File: config.mk
export PLATFORM = ihp-sg13g2
export DESIGN_NAME = beep_pattern_gen
export DESIGN_NICKNAME = d
export VERILOG_FILES = /design/src/rtl/detonator_pkg.sv /design/src/rtl/beep_timer.sv /design/src/rtl/beep_pattern_gen.sv
export SDC_FILE = /design/constraint.sdc
export NUM_CORES = 1
export LEC_CHECK = 0
export ABC_AREA = 1
export BUFFER_PORTS_ARGS = -buffer_cell sg13g2_buf_2
export CORE_MARGIN = 20
export CORE_UTILIZATION = 35
export CTS_CLUSTER_DIAMETER = 80
export CTS_CLUSTER_SIZE = 6
export DETAILED_ROUTE_END_ITERATION = 10
export PLACE_DENSITY = 0.59
export SLEW_MARGIN = 20
export SYNTH_ARGS = -nofsm -noshare
export SYNTH_HDL_FRONTEND = slang
export SYNTH_SLANG_ARGS = --single-unit
File: constraint.sdc
create_clock -name clk -period 2.1 [get_ports clk]
set_input_delay 0.63 -clock clk [delete_from_list [all_inputs] [get_ports clk]]
set_output_delay 0.63 -clock clk [all_outputs]
set_load 0.01 [all_outputs]
File: src/rtl/detonator_pkg.sv
// Shared definitions for the beep pattern generator: FSM state encoding and
// default phase lengths (100 ms at 125 MHz).
package detonator_pkg;

    typedef enum logic [1:0] {
        IDLE = 2'd0,
        ON   = 2'd1,
        OFF  = 2'd2
    } state_t;

    localparam int unsigned DEF_ON_CNT  = 12_500_000;
    localparam int unsigned DEF_OFF_CNT = 12_500_000;

endpackage

File: src/rtl/beep_timer.sv
// 32-bit phase counter: counts up every cycle, can be cleared or loaded, and
// flags the last cycle of the current phase (ON or OFF compare value).
module beep_timer #(
    parameter logic [31:0] ON_LAST  = 32'd0,
    parameter logic [31:0] OFF_LAST = 32'd0
) (
    input  logic        clk,
    input  logic        rst,
    input  logic        clear,
    input  logic        load,
    input  logic [31:0] load_val,
    input  logic        sel_off,
    output logic        tc
);

    logic [31:0] count;

    always_ff @(posedge clk or negedge rst) begin
        if (!rst) begin
            count <= 32'd0;
        end else if (clear) begin
            count <= 32'd0;
        end else if (load) begin
            count <= load_val;
        end else begin
            count <= count + 32'd1;
        end
    end

    assign tc = (count == (sel_off ? OFF_LAST : ON_LAST));

endmodule

File: src/rtl/beep_pattern_gen.sv
// Plays N beeps of ON_CNT cycles separated by OFF_CNT-cycle gaps; abort stops
// the pattern immediately without a done pulse.
module beep_pattern_gen
    import detonator_pkg::*;
#(
    parameter int unsigned ON_CNT  = DEF_ON_CNT,
    parameter int unsigned OFF_CNT = DEF_OFF_CNT
) (
    input  logic       clk,
    input  logic       rst,
    input  logic       start,
    input  logic [3:0] beep_num,
    input  logic       abort,
    output logic       beep_out,
    output logic       busy,
    output logic       done
);

    localparam logic [31:0] ON_LAST  = 32'(ON_CNT - 1);
    localparam logic [31:0] OFF_LAST = 32'(OFF_CNT - 1);

    state_t     state_q;
    state_t     state_d;
    logic [3:0] rem_q;
    logic [3:0] rem_d;
    logic       phase_clr;
    logic       done_d;
    logic       tc;

    beep_timer #(
        .ON_LAST  (ON_LAST),
        .OFF_LAST (OFF_LAST)
    ) u_timer (
        .clk      (clk),
        .rst      (rst),
        .clear    (phase_clr),
        .load     (1'b0),
        .load_val (32'd0),
        .sel_off  (state_q == OFF),
        .tc       (tc)
    );

    // The counter is held at zero in IDLE and cleared on every phase change,
    // so each phase starts counting from 0 in its first cycle.
    always_comb begin
        state_d   = state_q;
        rem_d     = rem_q;
        phase_clr = 1'b0;
        done_d    = 1'b0;
        case (state_q)
            IDLE: begin
                phase_clr = 1'b1;
                if (start && (beep_num != 4'd0) && !abort) begin
                    state_d = ON;
                    rem_d   = beep_num;
                end
            end
            ON: begin
                if (abort) begin
                    state_d   = IDLE;
                    phase_clr = 1'b1;
                end else if (tc) begin
                    phase_clr = 1'b1;
                    rem_d     = rem_q - 4'd1;
                    if (rem_q != 4'd1) begin
                        state_d = OFF;
                    end else begin
                        state_d = IDLE;
                        done_d  = 1'b1;
                    end
                end
            end
            OFF: begin
                if (abort) begin
                    state_d   = IDLE;
                    phase_clr = 1'b1;
                end else if (tc) begin
                    state_d   = ON;
                    phase_clr = 1'b1;
                end
            end
            default: begin
                state_d   = IDLE;
                phase_clr = 1'b1;
            end
        endcase
    end

    // Outputs are decoded from the next state so they come straight off flops
    // and line up with the state register.
    always_ff @(posedge clk or negedge rst) begin
        if (!rst) begin
            state_q  <= IDLE;
            rem_q    <= 4'd0;
            beep_out <= 1'b0;
            busy     <= 1'b0;
            done     <= 1'b0;
        end else begin
            state_q  <= state_d;
            rem_q    <= rem_d;
            beep_out <= (state_d == ON);
            busy     <= (state_d != IDLE);
            done     <= done_d;
        end
    end

endmodule

==> results of run 1 <==
==> cell families after synthesis <==
kind of cell | after synthesis | synth area share (%)
simple gates | 128 | 31.7
compound gates | 21 | 5.73
buf+inv | 40 | 6.77
flops | 40 | 55.8
==> layer usage <==
metal / up-vias / part of all wire (%) / GRT usage, %
Metal5: - / 0 / 0
Metal4: 0 / 0.74 / 0
Metal3: 13 / 47 / 6.79
Metal2: 646 / 52 / 9.26
Metal1: 832 / - / -
==> sequential cells by signal (all words and copies together) (netlist names) <==
| register | count |
|---|---|
| busy | 1 |
| done | 1 |
| rem_q | 4 |
| state_q | 2 |
| u_timer.count | 32 |
==> layout make-up <==
type                            count  share of cell area (%)
Clock buffer                        9                    3.46
Inverter                           36                    5.52
Multi-Input combinational cell    149                    34.8
Sequential cell                    40                    51.8
Timing Repair Buffer               20                    4.37
==> power by group <==
group | internal [W] | switching, W
Clock | 0.000157 | 0.000164
Sequential | 0.00107 | 0.0000154
Combinational | 0.0000310 | 0.0000615
==> per-stage QoR <==
step	hold WS (ns)	cells
floorplan	0.258	229
global placement	0.268	245
detailed placement	0.277	245
CTS	0.290	254
global route	0.310	254
finish	0.286	254
==> placed cells by master, fill, tap and decap left out <==
master | synthesis | layout
nand2_1 | 23 | 23
inv_1 | 35 | 35
and3_1 | 1 | 1
buf_4 | 0 | 9
nor4_1 | 4 | 4
or2_1 | 1 | 1
nor3_2 | 4 | 4
buf_2 | 0 | 11
nor2_1 | 40 | 40
a21o_1 | 1 | 1
a21oi_1 | 7 | 7
nand4_1 | 7 | 7
a22oi_1 | 4 | 4
o21ai_1 | 9 | 9
nand3_1 | 5 | 5
nand2b_1 | 1 | 1
nand2_2 | 2 | 2
dfrbpq_1 | 40 | 40
and2_1 | 2 | 2
nand2b_2 | 2 | 2
inv_8 | 1 | 1
buf_1 | 4 | 9
nor3_1 | 31 | 31
nor2b_1 | 5 | 5
==> worst paths after layout <==
path | cells past startpoint | endpoint
hold / removal | 1 | u_timer.count[0]
max in group asynchronous | 3 | rem_q[1]
hold reg to reg | 1 | u_timer.count[0]
setup / recovery | 11 | u_timer.count[31]
min in group asynchronous | 1 | u_timer.count[19]
setup reg to reg | 11 | u_timer.count[31]
==> results.toml, run 1 <==
[die]
io_pins = 11
nWellTaps = 0
die_area_sq_um = 19700
core_area_sq_um = 9430
start_util_pct = 37.2
fp.dieH_um = 140
die_x_um = 140
rows = 25

[timing]
period_needed_ns = 1.91
slew_headroom_pct = 88.9
slew_violations = 0
clock.fmax_mhz = 523
skew_ns = 0.00486
layout_setup_ws_ns = 0.188
worst_slew_pin_slew_ns = 0.279
rsz0062_at_grt = "no"
tns_ns = 0
hold_violations = 0
drv_fanout = 0
period_share_pct = 91.1
setup_violations = 0

[grt]
antenna_found_initial = 0
grt_max_degree = 9
grt_usage_pct = 3.94
grt_pass1_wl_mm = 8.52
grt_pass1_vias = 1559
grt-ovfl-total = 0

[power]
powerDensity_nw_per_um2 = 398
power.leakage_nw = 363
ir_drop_uv = 2850
p_total_w = 0.00150

[setup_path]
endpoint_kind = "flop"
cp_common_cell = "nor3_2"
cp.arrival_ns = 2.02
cp-start-kind = "flop"
rrSetupSlack_ns = 0.19
critPathKind = "reg2reg"
crit_buf_inv = 0
startpoint = "u_timer.count[0]"
crit_fanout = 4
path_cells = "nand2_2 > nor3_2 > nand4_1 > nor3_2 > nand4_1 > nor3_2 > nand4_1 > nor3_2 > nand2_2 > nand2b_2 > nor2b_1"
required_ns = 2.21
worst_path_max_delay_cell = "nand4_1"
cpPeakStageDelay_ns = 0.24
r2r-start = "u_timer.count[0]"
critical-path-top-delay-family = "simple AND/OR/NAND/NOR gates"

[logic_synthesis]
synth_area_per_cell_sq_um = 15.3
yosysTopAreaCellShare_pct = 55.8
synthCells = 229
yosys-top-cells-area = "dfrbpq_1 (56%), nor2_1 (8.3%), nor3_1 (8.0%)"
yosys.cell_types.count = 22
syn-num-nets = 237
seq_area_frac_synth_pct = 55.8
synth_ff_type = "dfrbpq_1"
yosysTopAreaCell = "dfrbpq_1"
ys_seq_elements = 40
synth.top_cells.by_count = "dfrbpq_1 (40), nor2_1 (40), inv_1 (35), nor3_1 (31), nand2_1 (23)"
synthesis.area_sq_um = 3510
yosysWarnings = 1

[route]
dr.pass1.iters = 4
ant_nets = 0
vias = 1491
drt_iter0_drc = 66
finalWirelength_mm = 4.99
wl_per_cell_um = 19.7
routed-wl-metal4_um = 37
drt-metal2-wl_mm = 2.61
drc_errors = 0
dr_wl_metal3_mm = 2.35
vias_per_cell = 5.87

[final_layout]
area_growth_pct = 7.59
fillers = 599
final_area_sq_um = 3780
final_core_util_pct = 40.1
antenna_cells = 0
multiInputGateArea_sq_um = 1320
regArea_sq_um = 1960
layout-drive-gt1-share_pct = 11.4
final_nets = 264

[placed_design]
dp_hpwl_mm = 3.87
placed_area_sq_um = 3650
gp_congestion = 0.477
io_buffer_count = 10
place_ws_ns = 0.222

[clocking]
clock-sinks = 40
root_buffer = "buf_4"
cts_hold_repair.buffers = 0
clk_pin_slew_ns = 0.04
cts_buffers = 9
tritoncts = "built"
cts_max_path_buffers = 2
clk_latency_ns = 0.23
htree_levels = 3
cts_resized = 0
post-cts-setup-buffers = 0

[worst_hold_path]
hp-class = "reg2reg"
min_from = "u_timer.count[0]"

[run_status]
status = "complete, no violations"

[run]
maxCapViolations = 0
Note: power is estimated with default switching activity, not from simulation.
==> run 2, diff against run 1 <==
CORE_ASPECT_RATIO = 0.7   (was unset)
==> results.toml, run 2 (same netlist as run 1, synthesis figures left out) <==
[run_status]
status = "complete, no violations"

[route]
wl_per_cell_um = 19.0
vias = 1494
drc_errors = 0
drt_iter0_drc = 27
finalWirelength_mm = 4.89
vias_per_cell = 5.81
dr.pass1.iters = 3
ant_nets = 0

[power]
power.leakage_nw = 366
ir_drop_uv = 2820
powerDensity_nw_per_um2 = 394

[timing]
slew_headroom_pct = 87.3
drv_fanout = 0
clock.fmax_mhz = 523
worst_slew_pin_slew_ns = 0.319
setup_violations = 0
period_share_pct = 91.1
layout_setup_ws_ns = 0.187
rsz0062_at_grt = "no"
slew_violations = 0
hold_violations = 0
tns_ns = 0
period_needed_ns = 1.91
skew_ns = 0.00519

[grt]
antenna_found_initial = 0
grt_pass1_wl_mm = 8.24
grt_pass1_vias = 1587
grt-ovfl-total = 0
grt_usage_pct = 3.62
grt_max_degree = 9

[die]
start_util_pct = 37.0
die_area_sq_um = 19800
rows = 21
fp.dieH_um = 124
die_x_um = 160
nWellTaps = 0
io_pins = 11
core_area_sq_um = 9490

[worst_hold_path]
min_from = "u_timer.count[0]"
hp-class = "reg2reg"
hold_path_end = "u_timer.count[0]"
hold_depth = 1

[setup_path]
required_ns = 2.19
rr_worst_depth = 11
crit_fanout = 4
path_cells = "inv_8 > nor3_2 > nand4_1 > nor3_2 > nand4_1 > nor3_2 > nand4_1 > inv_1 > nand2b_2 > and2_1 > nor3_1"
critPathKind = "reg2reg"
cp-start-kind = "flop"
reg2reg_to = "u_timer.count[29]"
cpPeakStageDelay_ns = 0.24
rrSetupSlack_ns = 0.19
worst_path_max_delay_cell = "dfrbpq_1"
endpoint_kind = "flop"
cp.arrival_ns = 2.00
r2r-start = "u_timer.count[2]"

[clocking]
clk_latency_ns = 0.22
cts_max_path_buffers = 2
tritoncts = "built"
root_buffer = "buf_4"
clk_pin_slew_ns = 0.04
cts_buffers = 9
post-cts-setup-buffers = 0
clock-sinks = 40
cts_hold_repair.buffers = 0
htree_levels = 3
cts_resized = 0

[final_layout]
area_growth_pct = 8.21
layout-drive-gt1-share_pct = 11.3
final_nets = 267
final_cell_mix = "nor2_1 (40), dfrbpq_1 (40), inv_1 (35), nor3_1 (31), nand2_1 (23)"
reg.largest.list = "u_timer.count x32, rem_q x4, state_q x2"
largest_reg_flops = 32
top_register = "u_timer.count"
antenna_cells = 0

[placed_design]
io_buffer_count = 10
dp_hpwl_mm = 3.86
gp_congestion = 0.456
place_ws_ns = 0.156

[run]
maxCapViolations = 0
[run 2: cell types whose count changed in the layout (fill, tap and decap cells not counted), sizes merged]
cell and delta:
buf +3
[run 2: through the flow]
step	instance area, sq um	hold slack (ns)	total power (W)	utilization [%]	cells
3_5_place_dp	3670	0.277	0.00119	38.7	248
2_1_floorplan	3510	0.258	0.00116	-	229
5_1_grt	3800	0.299	0.00155	40.1	257
6_report	3800	0.284	0.00150	40.1	257
4_1_cts	3800	0.289	0.00151	40.1	257
3_3_place_gp	3670	0.274	0.00120	38.7	248
[run 2: layer usage]
layer	up-vias	part of all wire (%)	routed length [um]	global-route usage (%)
Metal3	8	50	2460	6.68
Metal1	841	-	-	-
Metal4	0	0.86	42	0
Metal5	-	0	0	0
Metal2	645	49	2380	7.95
[run 2: area by class of cell]
class | instances | area, sq um
clock buffer | 9 | 131
fill | 595 | 5690
inverter | 36 | 209
multi-input combinational | 149 | 1320
sequential | 40 | 1960
timing repair buffer | 23 | 187
[run 2: power by group]
group          switching, W  internal, W  total [W]
sequential        0.0000170      0.00107    0.00109
combinational     0.0000612    0.0000318  0.0000931
clock              0.000156     0.000157   0.000313
total              0.000234      0.00126    0.00150
[run 2: how the worst max path moves through the flow]
stage,startpoint,endpoint
global route,u_timer.count[0],u_timer.count[29]
finish,u_timer.count[2],u_timer.count[29]
floorplan,u_timer.count[2],u_timer.count[31]
detailed placement,u_timer.count[2],u_timer.count[29]
global placement,u_timer.count[2],u_timer.count[29]
CTS,u_timer.count[2],u_timer.count[29]
[run 2: critical path, delay by kind of cell (launching register included)]
family                 cells  cell delay [ns]
AND/OR/NAND/NOR            9             1.35
buffers and inverters      2             0.20
flip-flops                 1             0.24
==> run 3, diff against run 2 <==
MAX_ROUTING_LAYER = Metal4   (was unset)
==> results.toml, run 3 (same netlist as run 1, synthesis figures left out) <==
[power]
powerDensity_nw_per_um2 = 394
p_total_w = 0.00150
ir_drop_uv = 2820
power.leakage_nw = 366

[clocking]
clock-sinks = 40
cts_resized = 0
htree_levels = 3
cts_hold_repair.buffers = 0
cts_max_path_buffers = 2
clk_pin_slew_ns = 0.04
root_buffer = "buf_4"
tritoncts = "built"
cts_buffers = 9
clk_latency_ns = 0.22
post-cts-setup-buffers = 0

[final_layout]
regArea_sq_um = 1960
final_nets = 267
multiInputGateArea_sq_um = 1320
area_growth_pct = 8.21
fillers = 595
final_area_sq_um = 3800
reg.largest.list = "u_timer.count x32, rem_q x4, state_q x2"
final_cell_mix = "nor2_1 (40), dfrbpq_1 (40), inv_1 (35), nor3_1 (31), nand2_1 (23)"
top_register = "u_timer.count"
largest_reg_flops = 32
antenna_cells = 0
layout-drive-gt1-share_pct = 11.3

[route]
drc_errors = 0
dr_wl_metal3_mm = 2.46
routed-wl-metal4_um = 45
vias_per_cell = 5.81
finalWirelength_mm = 4.91
drt_iter0_drc = 36
ant_nets = 0
wl_per_cell_um = 19.1
vias = 1492
dr.pass1.iters = 4
drt-metal2-wl_mm = 2.40

[setup_path]
critPathKind = "reg2reg"
crit_fanout = 4
rr_worst_depth = 11
required_ns = 2.19
cp-start-kind = "flop"
cp.arrival_ns = 2.00
endpoint_kind = "flop"

[timing]
slew_headroom_pct = 87.5
slew_violations = 0
period_needed_ns = 1.91
hold_violations = 0
setup_violations = 0
tns_ns = 0
worst_slew_pin_slew_ns = 0.314
clock.fmax_mhz = 524
rsz0062_at_grt = "no"
skew_ns = 0.00519
drv_fanout = 0
period_share_pct = 90.9

[grt]
grt_pass1_vias = 1593
grt-ovfl-total = 0
grt_pass1_wl_mm = 8.24
grt_max_degree = 9
antenna_found_initial = 0
grt_usage_pct = 5.05

[placed_design]
gp_congestion = 0.560
dp_hpwl_mm = 3.86
io_buffer_count = 10
placed_area_sq_um = 3670

[run_status]
status = "complete, no violations"

[die]
core_area_sq_um = 9490
die_x_um = 160
die_area_sq_um = 19800
start_util_pct = 37.0
io_pins = 11
rows = 21
fp.dieH_um = 124
nWellTaps = 0

[worst_hold_path]
hp-class = "reg2reg"
hold_depth = 1

[run]
maxCapViolations = 0
run 3: cell counts in the layout (fill, tap and decap cells not counted):
No cell type changed its count.
run 3: path summary, 6_finish.rpt:
kind                                     endpoint              from  slack (ns)
worst max-delay path            u_timer.count[29]  u_timer.count[2]        0.19
worst min-delay path             u_timer.count[0]  u_timer.count[0]        0.28
worst max register to register  u_timer.count[29]  u_timer.count[2]        0.19
worst min register to register   u_timer.count[0]  u_timer.count[0]        0.28
max in group asynchronous       u_timer.count[11]               rst        1.02
min in group asynchronous       u_timer.count[22]               rst        0.64
run 3: area by class of cell:
cell class                      count  share of cell area, %
Sequential cell                    40                   51.6
Multi-Input combinational cell    149                   34.6
Inverter                           36                   5.49
Timing Repair Buffer               23                   4.92
Clock buffer                        9                   3.44
run 3: through the flow:
step | cells | hold slack, ns | utilization [%] | worst slack (ns)
final | 257 | 0.284 | 40.1 | 0.191
after global routing | 257 | 0.299 | 40.1 | 0.00161
after CTS | 257 | 0.289 | 40.1 | 0.178
after detailed placement | 248 | 0.277 | 38.7 | 0.156
after global placement | 248 | 0.274 | 38.7 | 0.272
after floorplan | 229 | 0.258 | - | 0.386
run 3: per-layer routing:
| layer | share of wire, % | vias up | global-route usage, % |
|---|---|---|---|
| Metal5 | 0 | - | - |
| Metal4 | 0.92 | 0 | 0 |
| Metal3 | 50 | 10 | 6.68 |
| Metal2 | 49 | 642 | 7.95 |
| Metal1 | - | 840 | - |
run 3: worst max-delay path, stage by stage (launching register included):
cell	delay [ns]
dfrbpq_1	0.24
inv_8	0.04
nor3_2	0.14
nand4_1	0.22
nor3_2	0.16
nand4_1	0.24
nor3_2	0.12
nand4_1	0.24
inv_1	0.16
nand2b_2	0.07
and2_1	0.08
nor3_1	0.07
run 3: report_power, final:
part / switching [W] / total [W] / internal (W)
Sequential: 0.0000170 / 0.00109 / 0.00107
Clock: 0.000156 / 0.000313 / 0.000157
Combinational: 0.0000613 / 0.0000931 / 0.0000318
